## config.mk

```make
export PLATFORM = ihp-sg13g2
export DESIGN_NAME = mem_if_flat
export DESIGN_NICKNAME = d
export VERILOG_FILES = /design/src/rtl/mem_if_pkg.sv /design/src/rtl/mem_if_if.sv /design/src/rtl/mem_if_timer.sv /design/src/rtl/mem_if.sv /design/src/flat_wrapper.sv
export SDC_FILE = /design/constraint.sdc
export NUM_CORES = 1
export LEC_CHECK = 0
export BUFFER_PORTS_ARGS = -buffer_cell sg13g2_buf_4
export CAP_MARGIN = 15
export CELL_PAD_IN_SITES_DETAIL_PLACEMENT = 1
export CELL_PAD_IN_SITES_GLOBAL_PLACEMENT = 2
export CORE_MARGIN = 30
export CORE_UTILIZATION = 34
export DETAILED_ROUTE_END_ITERATION = 16
export PLACE_DENSITY_LB_ADDON = 0.1
export SLEW_MARGIN = 40
export SYNTH_ARGS = -nofsm -noshare
export SYNTH_HDL_FRONTEND = slang
export SYNTH_SLANG_ARGS = --single-unit
```

## constraint.sdc

```tcl
create_clock -name clk -period 2.4 [get_ports clk]
set_input_delay 0 -clock clk [delete_from_list [all_inputs] [get_ports clk]]
set_output_delay 0 -clock clk [all_outputs]
set_load 0.05 [all_outputs]
```

## src/rtl/mem_if_pkg.sv

```systemverilog
// Shared definitions for the memory access sequencer: FSM encoding, the
// default error read value and the address alignment helper.
package mem_if_pkg;

  typedef enum logic [1:0] {
    MEMIF_IDLE = 2'd0,
    MEMIF_BUSY = 2'd1,
    MEMIF_DONE = 2'd2
  } memif_state_e;

  localparam logic [31:0] MEMIF_ERR_DATA = 32'hDEADBEEF;

  function automatic logic is_misaligned(input logic [1:0] lsb);
    return (lsb != 2'b00);
  endfunction

endpackage

```

## src/rtl/mem_if_if.sv

```systemverilog
// Memory-side request/acknowledge bus between the sequencer (master) and
// the unified instruction/data memory (slave).
interface mem_if_if #(
  parameter int WIDTH = 32
);

  logic             m_req;
  logic             m_we;
  logic [WIDTH-1:0] m_adr;
  logic [WIDTH-1:0] m_wd;
  logic             m_ack;
  logic [WIDTH-1:0] m_rd;

  modport master (
    output m_req, m_we, m_adr, m_wd,
    input  m_ack, m_rd
  );

  modport slave (
    input  m_req, m_we, m_adr, m_wd,
    output m_ack, m_rd
  );

endinterface

```

## src/rtl/mem_if_timer.sv

```systemverilog
// Wait-cycle counter for one memory access; expired marks the last BUSY
// cycle allowed before the access is abandoned.
module mem_if_timer
  import mem_if_pkg::*;
#(
  parameter int TIMEOUT = 16
) (
  input  logic clk,
  input  logic reset,
  input  logic clr,
  input  logic en,
  output logic expired
);

  localparam int TW = $clog2(TIMEOUT);

  logic [TW-1:0] cnt_r;

  assign expired = (cnt_r == TW'(TIMEOUT - 1));

  // Counter register: cleared at access start, saturates at the limit.
  always_ff @(posedge clk) begin
    if (!reset) begin
      cnt_r <= {TW{1'b0}};
    end else if (clr) begin
      cnt_r <= {TW{1'b0}};
    end else if (en && !expired) begin
      cnt_r <= cnt_r + TW'(1);
    end else begin
      cnt_r <= cnt_r;
    end
  end

endmodule

```

## src/rtl/mem_if.sv

```systemverilog
// Memory access sequencer: turns controller fetch/lw/sw cycles into req/ack
// transactions, stalls the controller meanwhile and holds the read data.
module mem_if
  import mem_if_pkg::*;
#(
  parameter int               WIDTH    = 32,
  parameter int               TIMEOUT  = 16,
  parameter logic [WIDTH-1:0] ERR_DATA = WIDTH'(MEMIF_ERR_DATA)
) (
  input  logic             clk,
  input  logic             reset,
  input  logic             req,
  input  logic             we,
  input  logic [WIDTH-1:0] adr,
  input  logic [WIDTH-1:0] wd,
  output logic [WIDTH-1:0] rd,
  output logic             stall,
  mem_if_if.master         mem,
  output logic             err_tmo,
  output logic             err_align,
  output logic [15:0]      acc_cnt
);

  memif_state_e     state_r;
  memif_state_e     state_s;
  logic             start_s;
  logic             ack_done_s;
  logic             tmo_done_s;
  logic             busy_s;
  logic             expired_s;

  logic             m_req_r;
  logic             m_we_r;
  logic [WIDTH-1:0] m_adr_r;
  logic [WIDTH-1:0] m_wd_r;
  logic [WIDTH-1:0] rd_r;
  logic             err_tmo_r;
  logic             err_align_r;
  logic [15:0]      acc_cnt_r;

  assign busy_s = (state_r == MEMIF_BUSY);
  assign stall  = ((state_r == MEMIF_IDLE) && req) || busy_s;

  mem_if_timer #(
    .TIMEOUT (TIMEOUT)
  ) u_timer (
    .clk     (clk),
    .reset   (reset),
    .clr     (start_s),
    .en      (busy_s),
    .expired (expired_s)
  );

  // State register.
  always_ff @(posedge clk) begin
    if (!reset) begin
      state_r <= MEMIF_IDLE;
    end else begin
      state_r <= state_s;
    end
  end

  // Next state and the one-cycle event strobes; an ack on the expiry cycle wins.
  always_comb begin
    state_s    = state_r;
    start_s    = 1'b0;
    ack_done_s = 1'b0;
    tmo_done_s = 1'b0;
    case (state_r)
      MEMIF_IDLE: begin
        if (req) begin
          state_s = MEMIF_BUSY;
          start_s = 1'b1;
        end else begin
          state_s = MEMIF_IDLE;
        end
      end
      MEMIF_BUSY: begin
        if (mem.m_ack) begin
          state_s    = MEMIF_DONE;
          ack_done_s = 1'b1;
        end else if (expired_s) begin
          state_s    = MEMIF_DONE;
          tmo_done_s = 1'b1;
        end else begin
          state_s = MEMIF_BUSY;
        end
      end
      MEMIF_DONE: state_s = MEMIF_IDLE;
      default:    state_s = MEMIF_IDLE;
    endcase
  end

  // Capture registers, read-data holding register, sticky flags and counter.
  always_ff @(posedge clk) begin
    if (!reset) begin
      m_req_r     <= 1'b0;
      m_we_r      <= 1'b0;
      m_adr_r     <= {WIDTH{1'b0}};
      m_wd_r      <= {WIDTH{1'b0}};
      rd_r        <= {WIDTH{1'b0}};
      err_tmo_r   <= 1'b0;
      err_align_r <= 1'b0;
      acc_cnt_r   <= 16'd0;
    end else if (start_s) begin
      m_req_r <= 1'b1;
      m_we_r  <= we;
      m_adr_r <= {adr[WIDTH-1:2], 2'b00};
      m_wd_r  <= wd;
      if (is_misaligned(adr[1:0])) begin
        err_align_r <= 1'b1;
      end
    end else if (ack_done_s) begin
      m_req_r   <= 1'b0;
      acc_cnt_r <= acc_cnt_r + 16'd1;
      if (!m_we_r) begin
        rd_r <= mem.m_rd;
      end
    end else if (tmo_done_s) begin
      m_req_r   <= 1'b0;
      err_tmo_r <= 1'b1;
      acc_cnt_r <= acc_cnt_r + 16'd1;
      if (!m_we_r) begin
        rd_r <= ERR_DATA;
      end
    end
  end

  assign mem.m_req  = m_req_r;
  assign mem.m_we   = m_we_r;
  assign mem.m_adr  = m_adr_r;
  assign mem.m_wd   = m_wd_r;
  assign rd         = rd_r;
  assign err_tmo    = err_tmo_r;
  assign err_align  = err_align_r;
  assign acc_cnt    = acc_cnt_r;

endmodule
```

## src/flat_wrapper.sv

```systemverilog
// flat-port wrapper written by rule: the top's interface ports become plain ports
module mem_if_flat import mem_if_pkg::*;
#(
  parameter int               WIDTH    = 32,
  parameter int               TIMEOUT  = 16,
  parameter logic [WIDTH-1:0] ERR_DATA = WIDTH'(MEMIF_ERR_DATA)
)
  (clk, reset, req, we, adr, wd, rd, stall, err_tmo, err_align, acc_cnt, mem_m_req, mem_m_we, mem_m_adr, mem_m_wd, mem_m_ack, mem_m_rd);
  mem_if_if #(.WIDTH(WIDTH)) mem_i ();
  input  logic clk;
  input  logic reset;
  input  logic req;
  input  logic we;
  input  logic [WIDTH-1:0] adr;
  input  logic [WIDTH-1:0] wd;
  output logic [WIDTH-1:0] rd;
  output logic stall;
  output logic err_tmo;
  output logic err_align;
  output logic [15:0] acc_cnt;
  output wire logic [$bits(mem_i.m_req)-1:0] mem_m_req;
  output wire logic [$bits(mem_i.m_we)-1:0] mem_m_we;
  output wire logic [$bits(mem_i.m_adr)-1:0] mem_m_adr;
  output wire logic [$bits(mem_i.m_wd)-1:0] mem_m_wd;
  input wire logic [$bits(mem_i.m_ack)-1:0] mem_m_ack;
  input wire logic [$bits(mem_i.m_rd)-1:0] mem_m_rd;
  assign mem_m_req = mem_i.m_req;
  assign mem_m_we = mem_i.m_we;
  assign mem_m_adr = mem_i.m_adr;
  assign mem_m_wd = mem_i.m_wd;
  assign mem_i.m_ack = mem_m_ack;
  assign mem_i.m_rd = mem_m_rd;
  mem_if #(.WIDTH(WIDTH), .TIMEOUT(TIMEOUT), .ERR_DATA(ERR_DATA)) u_core (.clk(clk), .reset(reset), .req(req), .we(we), .adr(adr), .wd(wd), .rd(rd), .stall(stall), .mem(mem_i), .err_tmo(err_tmo), .err_align(err_align), .acc_cnt(acc_cnt));
endmodule
```

==> metrics.yaml, run 1 <==
htree_levels: 5
min_from: "adr[5]"
worstRegToRegCells: 7
insertion_delay_ns: 0.37
clk_pin_slew_ns: 0.02
synth_cell_type_count: 29
drt_iter0_drc: 214
dpl_cell_area_um2: 13870
hold_class: "in2reg"
post_cts.repair.setup_buffers: 0
drtPass1Iterations: 4
timing.final.crit_period_ns: 1.772
taps: 0
ant_nets: 0
relSlewSlack: 0.8746
min_path_cells: 4
min_to: "u_core.mem.m_adr[5]"
crit_path_max_fanout: 8
grt.total_usage: 0.07859
worstPathArrival_ns: 2.01
postRouteWirelength_um: 31420
hold_viol: 0
worstReg2RegStart: "u_core.state_r[0]"
area_delta_synth_final_pct: 73.63
fmax_mhz: 564.4
r2r_setup_slack_ns: 0.63
p_total_mw: 6.377
drv_cap: 0
period_share: 0.7383
status: "finished, violations left"
yosysSeqAreaShare: 0.5924
vias: 5425
peakVddDrop_mv: 5.134
cts-root-buf: "buf_8"
critPathMaxStageDelay_ns: 0.40
cts_hold_buffers: 111
wl_per_cell_um: 29.07
worst_path_most_repeated_cell: "buf_1"
grt_pass1_wl_um: 46900
critPathLaunchType: "register"
final_common_cell: "buf_4"
violations: "fanout limit"
tightest_slew_ns: 0.3145
rsz0062_at_grt: "false"
grt_antenna_before_repair: 0
num-nets-final: 1176
endpoint_kind: "register"
skew_ns: 0.005238
grt_max_degree: 17
yosys_most_used_dff: "dfrbpq_1"
path_class: "reg2reg"
fillCellCount: 1796
coreArea_um2: 28990
num_rows: 45
drc: 0
clockBufferDepth: 3
yosysWarnings: 1
grt_pass1_vias: 6073
drive_gt1_frac: 0.2525
cts_tree: "done"
syn_inst: 571
dp_hpwl_um: 22990
cp_data_required_time_ns: 2.64
leakagePower_nw: 802.2
cts_num_sinks: 120
setup_violations: 0
port_buffers: 215
worstReg2RegEnd: "u_core.rd[9]"
gp_congestion: 0.5814
cts_resized: 0
slowest_stage: "dlygate4sd3_1"
cts_made_buffers: 49
power_density_nw_per_um2: 370.1
initial_core_util: 0.3423
path_buf_inv: 3
slew_violations: 0
vias_per_cell: 5.019
synth_area_um2: 9923
drv_fanout: 1
overflow: 0
synth_area_per_cell_um2: 17.38
final_cell_mix: "buf_4, dfrbpq_1, tiehi"
fin_tns_setup_ns: 0
die_area_um2: 53280
startpoint: "u_core.state_r[0]"
ios: 218
fin_area_um2: 17230
path_delay_family: "buffers and inverters"
die_w_um: 230.8
ys_ff_latch: 120
path_cells: "nor2b_2 > nand3b_1 > buf_1 > buf_1 > o21ai_1 > dlygate4sd3_1 > a21oi_1"
diodes: 0
die-height_um: 230.8
==> where the power goes <==
| group | internal [mW] | switching [mW] |
|---|---|---|
| Sequential | 2.83 | 0.0398 |
| Clock | 1.98 | 0.793 |
| Combinational | 0.345 | 0.383 |
==> per-stage QoR <==
stage	hold slack [ns]	cells	util	setup slack, ns
5_1_grt	0.1579	1081	0.5944	0.4854
6_report	0.1868	1081	0.5944	0.6281
3_3_place_gp	0.1707	913	0.4785	1.027
3_5_place_dp	0.1731	913	0.4785	0.9692
2_1_floorplan	0.1058	691	-	1.170
4_1_cts	0.1585	1081	0.5944	0.6705
==> state kept, by name (all words and copies together), names as in the netlist <==
name	cells
u_core.mem.m_adr	30
u_core.err_tmo	1
u_core.mem.m_wd	32
u_core.state_r	2
u_core.mem.m_we	1
u_core.mem.m_req	1
u_core.rd	32
u_core.acc_cnt	16
u_core.u_timer.cnt_r	4
u_core.err_align	1
==> layer usage <==
| layer | track usage | wire, µm |
|---|---|---|
| Metal5 | 0 | 0 |
| Metal2 | 0.2029 | 17950 |
| Metal3 | 0.1191 | 13160 |
| Metal4 | 0.001617 | 310 |
==> synthesized netlist by cell type, types with 2 or more instances <==
| cell | count | area [µm²] |
|---|---|---|
| a21oi_1 | 102 | 925.3 |
| and2_1 | 15 | 136.1 |
| buf_1 | 31 | 225.0 |
| buf_2 | 6 | 54.43 |
| buf_4 | 3 | 43.55 |
| buf_8 | 4 | 94.35 |
| dfrbpq_1 | 120 | 5879 |
| inv_1 | 37 | 201.4 |
| mux2_1 | 13 | 235.9 |
| nand2_1 | 75 | 544.3 |
| nand2b_1 | 65 | 589.7 |
| nand3_1 | 5 | 45.36 |
| nand4_1 | 5 | 54.43 |
| nor2_1 | 21 | 152.4 |
| nor3_1 | 8 | 72.58 |
| nor4_2 | 6 | 130.6 |
| o21ai_1 | 40 | 362.9 |
| or2_1 | 2 | 18.14 |
| or3_1 | 3 | 38.10 |
==> layout make-up <==
class	instances	area, µm²	share of cell area
clock buffers	49	1504	0.08730
clock inverters	8	43.55	0.002527
inverters	37	201.4	0.01169
multi-input cells	368	3411	0.1980
flip-flops and latches	120	5879	0.3412
tie cells	122	885.4	0.05139
repair buffers	377	5305	0.3079
==> cells by family (layout without fill, tap and decap cells) <==
kind of cell / count (synthesis) / count (layout) / share of synthesized area
AO/OA/AOI/OAI: 144 / 144 / 0.1322
buffers and inverters: 81 / 471 / 0.06235
flip-flops: 120 / 120 / 0.5924
multiplexers: 13 / 13 / 0.02377
other: 2 / 122 / 0.001463
AND/OR/NAND/NOR: 210 / 210 / 0.1863
XOR/XNOR: 1 / 1 / 0.001463
==> tightest hold or removal path, delay by kind of cell <==
kind | cells | cell delay, ns
buf+inv | 2 | 0.43
compound gates | 1 | 0.05
simple gates | 1 | 0.03
==> how the worst max path moves through the flow <==
| stage | slack (ns) | to | cells after the start |
|---|---|---|---|
| floorplan | 1.17 | u_core.acc_cnt[15] | 5 |
| global placement | 1.03 | u_core.mem.m_wd[15] | 7 |
| detailed placement | 0.97 | u_core.mem.m_adr[29] | 7 |
| CTS | 0.67 | u_core.rd[9] | 7 |
| global route | 0.49 | u_core.rd[9] | 7 |
| finish | 0.63 | u_core.rd[9] | 7 |
No activity file was read; power rests on OpenSTA's default activity.
==> run 2, diff against run 1 <==
- CORE_UTILIZATION: 34 -> 29
- clock period: 2.4 -> 1.5 ns (I/O delays scaled with it)
==> run 2 against run 1 <==
The flow still finishes with violations (fanout limit). Final area is essentially flat. Clock skew grew 0.0035 ns. Worst setup slack lost 0.49 ns. Utilization shrank 7.9 points. Fmax grew 30%. Register-to-register slack lost 0.49 ns. Die area grew 13%. Final cell count grew 0.37%. Critical path type unchanged. Critical endpoint is now u_core.acc_cnt[14]. Largest power group unchanged. Highest routed layer unchanged.
==> metrics.yaml, run 2 (same netlist as run 1, synthesis figures left out) <==
timing.final.crit_period_ns: 1.365
cp_data_required_time_ns: 1.74
final_cell_mix: "buf_4, dfrbpq_1, tiehi"
wl_per_cell_um: 28.11
min_to: "u_core.mem.m_wd[10]"
taps: 0
cts_tree: "done"
hold_viol: 0
rsz0062_at_grt: "false"
min_from: "wd[10]"
post_cts.repair.setup_buffers: 0
post-route-worst-setup-slack_ns: 0.1354
grt_pass1_vias: 5927
area_delta_synth_final_pct: 73.80
status: "finished, violations left"
diodes: 0
critPathLaunchType: "register"
htree_levels: 5
r2r_setup_slack_ns: 0.14
die_area_um2: 60020
vias_per_cell: 4.897
path_class: "reg2reg"
dp_hpwl_um: 23540
period_share: 0.9097
worstPathArrival_ns: 1.61
grt_antenna_before_repair: 0
slowest_stage: "nand3_1"
num_rows: 48
num-nets-final: 1180
skew_ns: 0.008691
drive_gt1_frac: 0.2562
power_density_nw_per_um2: 590.3
clockBufferDepth: 3
ios: 218
path_cells: "nor2b_2 > nand3_1 > buf_1 > nor4_2 > mux2_1"
grt_max_degree: 17
leakagePower_nw: 1075
min_path_cells: 4
worstReg2RegEnd: "u_core.acc_cnt[14]"
coreArea_um2: 33440
critPathMaxStageDelay_ns: 0.28
clk_pin_slew_ns: 0.02
die-height_um: 245.0
endpoint_kind: "register"
die_w_um: 245.0
violations: "fanout limit"
setup_violations: 0
worstRegToRegCells: 5
drv_cap: 0
port_buffers: 215
final_common_cell: "buf_4"
insertion_delay_ns: 0.37
relSlewSlack: 0.8575
fin_tns_setup_ns: 0
utilization: 0.5157
cts_num_sinks: 120
vias: 5313
grt_pass1_wl_um: 45600
drtPass1Iterations: 4
drt_iter0_drc: 186
ant_nets: 0
p_total_mw: 10.18
tightest_slew_ns: 0.3572
grt.total_usage: 0.06753
cts-root-buf: "buf_8"
postRouteWirelength_um: 30500
overflow: 0
hold_class: "in2reg"
peakVddDrop_mv: 9.711
worstReg2RegStart: "u_core.state_r[0]"
initial_core_util: 0.2967
cts_made_buffers: 49
drv_fanout: 1
crit_path_max_fanout: 7
drc: 0
pre_cts_slack_ns: 0.1262
slew_violations: 0
fmax_mhz: 732.8
gp_congestion: 0.5735
[run 2: power by group]
group	total, mW	switching [mW]	internal [mW]
logic	1.15	0.600	0.552
clock network	4.43	1.26	3.17
registers	4.59	0.0605	4.53
[run 2: critical path, delay by kind of cell, from the launching register on]
family,cells,cell delay (ns)
flip-flops,1,0.24
AND/OR/NAND/NOR,3,0.66
buffers and inverters,1,0.15
multiplexers,1,0.19
[run 2: how the worst max path moves through the flow]
stage	start	endpoint	slack, ns	cells after the start
floorplan	u_core.acc_cnt[4]	u_core.acc_cnt[15]	0.27	5
global placement	u_core.state_r[0]	u_core.acc_cnt[10]	0.18	5
detailed placement	u_core.state_r[0]	u_core.acc_cnt[10]	0.13	5
CTS	u_core.state_r[0]	u_core.acc_cnt[10]	0.13	5
global route	u_core.state_r[0]	u_core.rd[26]	0.03	5
finish	u_core.state_r[0]	u_core.acc_cnt[14]	0.14	5
[run 2: cell type report]
type | instances | area (µm²)
clock buffers | 49 | 1504
clock inverters | 8 | 43.55
fillers | 2182 | 16200
inverters | 37 | 201.4
multi-input cells | 368 | 3411
flip-flops and latches | 120 | 5879
tie cells | 122 | 885.4
repair buffers | 381 | 5322
[run 2: repair_timing]
action | CTS | global route
resized for setup | 0 | 0
hold buffers | 107 | 0
hold endpoints to repair | 99 | 0
[run 2: metrics by stage]
step / area, µm² / instances / hold WS (ns)
2_1_floorplan: 10790 / 691 / 0.1058
3_3_place_gp: 13950 / 921 / 0.1704
3_5_place_dp: 13950 / 921 / 0.1744
4_1_cts: 17250 / 1085 / 0.1471
5_1_grt: 17250 / 1085 / 0.1560
6_report: 17250 / 1085 / 0.1860
[run 2: layer usage]
metal	routed length (µm)	part of all wire	track usage
Metal2	16720	0.55	0.1665
Metal3	13590	0.45	0.1089
Metal4	181	0.0059	0.0007098
Metal5	0	0	0
==> run 3, diff against run 2 <==
- ABC_AREA: unset -> 1
- CORE_UTILIZATION: 29 -> 28
==> run 3 against run 2 <==
Register-to-register slack worse by 0.03 ns. First-iteration DRC count is 5.4% higher. Largest power group unchanged. Global-route usage is 0.10 points higher. The run still ends with fanout limit unresolved. Via count is 3.4% lower. Routed wire length is 2.5% lower.
==> metrics.yaml, run 3 <==
relSlewSlack: 0.8908
synth_cell_type_count: 25
area_delta_synth_final_pct: 82.32
routed-wl-metal3_um: 12970
path_cells: "nand2_2 > nor3_2 > nand3_1 > nor3_2 > nand4_1 > buf_4 > nor3_2 > buf_1 > nand4_1 > nand2_1 > nor2b_2"
worstPathArrival_ns: 1.65
die_w_um: 241.9
final_common_cell: "buf_4"
hold_class: "in2reg"
path_class: "reg2reg"
overflow: 0
drc: 0
synthTopCellsByCount: "inv_1, dfrbpq_1, a21oi_1"
drv_cap: 0
synthTopCellsByArea: "dfrbpq_1, inv_1, a21oi_1"
insertion_delay_ns: 0.37
num_rows: 48
drv_fanout: 1
gp_congestion: 0.5628
coreArea_um2: 32920
tightest_slew_ns: 0.2738
slowest_stage: "dfrbpq_1"
die_area_um2: 58520
crit_path_max_fanout: 4
synthXorXnorAreaFrac: 0
violations: "fanout limit"
synth_compound_area_frac: 0.1846
initial_core_util: 0.2815
ant_nets: 0
grt.total_usage: 0.06852
leakagePower_nw: 1059
critPathMaxStageDelay_ns: 0.22
synthSimpleGateAreaFrac: 0.07382
drive_gt1_frac: 0.2717
htree_levels: 5
peakVddDrop_mv: 5.712
final_cell_mix: "buf_4, inv_1, dfrbpq_1, tiehi, dlygate4sd3_1"
critPathLaunchType: "register"
ys_ff_latch: 120
wl_metal4_um: 95
endpoint_kind: "register"
status: "finished, violations left"
worst_path_most_repeated_cell: "nor3_2"
power_density_nw_per_um2: 615.1
metal2_length_um: 16680
utilization: 0.5132
drt_iter0_drc: 196
yosysMostFrequentCell: "inv_1"
cts-root-buf: "buf_8"
num-nets-final: 1166
synth_area_leader_cell: "dfrbpq_1"
diodes: 0
synth_area_per_cell_um2: 17.16
slew_violations: 0
grt_pass1_wl_um: 44320
fmax_mhz: 716.3
postRouteWirelength_um: 29740
cts_tree: "done"
synth_top_area_frac: 0.6344
drtPass1Iterations: 4
grt_antenna_before_repair: 0
yosysWarnings: 1
synth_area_um2: 9266
hold_viol: 0
post-route-worst-setup-slack_ns: 0.1040
die-height_um: 241.9
yosys_most_used_dff: "dfrbpq_1"
period_share: 0.9307
grt_pass1_vias: 5922
setup_violations: 0
pre_cts_slack_ns: 0.04520
clk_pin_slew_ns: 0.02
timing.final.crit_period_ns: 1.396
ios: 218
clockBufferDepth: 3
port_buffers: 215
synth.area.mux_share: 0
taps: 0
cts_num_sinks: 120
dp_hpwl_um: 22770
vias_per_cell: 4.791
cp_data_required_time_ns: 1.75
cts_made_buffers: 49
synth_comb_area_leader: "compound AO/OA/AOI/OAI gates"
wl_per_cell_um: 27.77
syn_inst: 540
skew_ns: 0.002987
grt_max_degree: 17
vias: 5131
yosysSeqAreaShare: 0.6344
[run 3: cell types whose count changed after synthesis, sizes merged, moves of 7 or more]
cell,before,now
a21oi,102,72
and2,15,1
mux2,13,0
nand2,75,11
a22oi,1,8
nand2b,65,2
nor3,9,22
inv,37,132
o21ai,40,68
a221oi,0,24
buf,44,35
nor2,21,32
nor4,7,0
[run 3: area by class of cell]
cell class	instances	area, µm²
inverters	132	723.9
clock inverters	8	43.55
flip-flops and latches	120	5879
fillers	2177	16030
clock buffers	49	1504
repair buffers	389	5434
tie cells	122	885.4
multi-input cells	251	2424
[run 3: what timing repair did]
action,CTS,global route
setup endpoints to repair,0,12
resized for setup,0,8
hold buffers,110,0
endpoints found under the hold margin,99,0
setup buffers,0,3
[run 3: power by group]
part,internal [mW],total [mW],switching (mW)
sequential,4.58,4.67,0.0804
clock,3.17,4.44,1.27
combinational,0.580,1.29,0.710
[run 3: final timing paths]
kind                           start                      end  slack [ns]  depth (start not counted)
min reg2reg  u_core.u_timer.cnt_r[1]  u_core.u_timer.cnt_r[1]        0.30                          2
max                u_core.acc_cnt[0]       u_core.acc_cnt[15]        0.10                         11
max reg2reg        u_core.acc_cnt[0]       u_core.acc_cnt[15]        0.10                         11
min                              req        u_core.state_r[0]        0.11                          7
[run 3: through the flow]
step                setup TNS, ns  hold slack, ns  total power [mW]  cells  instance area [µm²]
global route            -0.003798          0.1218             10.75   1071                16890
floorplan                       0         0.09939             5.239    660                10140
CTS                             0          0.1097             10.46   1068                16830
detailed placement              0          0.1694             5.785    901                13490
finish                          0          0.1079             10.39   1071                16890
global placement                0          0.1645             5.764    901                13490
[run 3: metal layers]
metal   GRT usage  vias up  share of wire
Metal5          0        -              0
Metal4          0        0         0.0032
Metal3     0.1093       24           0.44
Metal2     0.1712     2307           0.56
Metal1          -     2800              -
[run 3: kinds of logic (layout without fill, tap and decap cells)]
| logic type | Yosys count | count (layout) |
|---|---|---|
| AOI/OAI and AO/OA | 172 | 172 |
| other | 2 | 122 |
| buffers and inverters | 167 | 578 |
| and+or+nand+nor | 79 | 79 |
| DFF | 120 | 120 |
[run 3: critical path: cells and delay by family (launching register included)]
kind                   cells  cell delay [ns]
buffers and inverters      2             0.21
flip-flops                 1             0.22
AND/OR/NAND/NOR            9             0.85
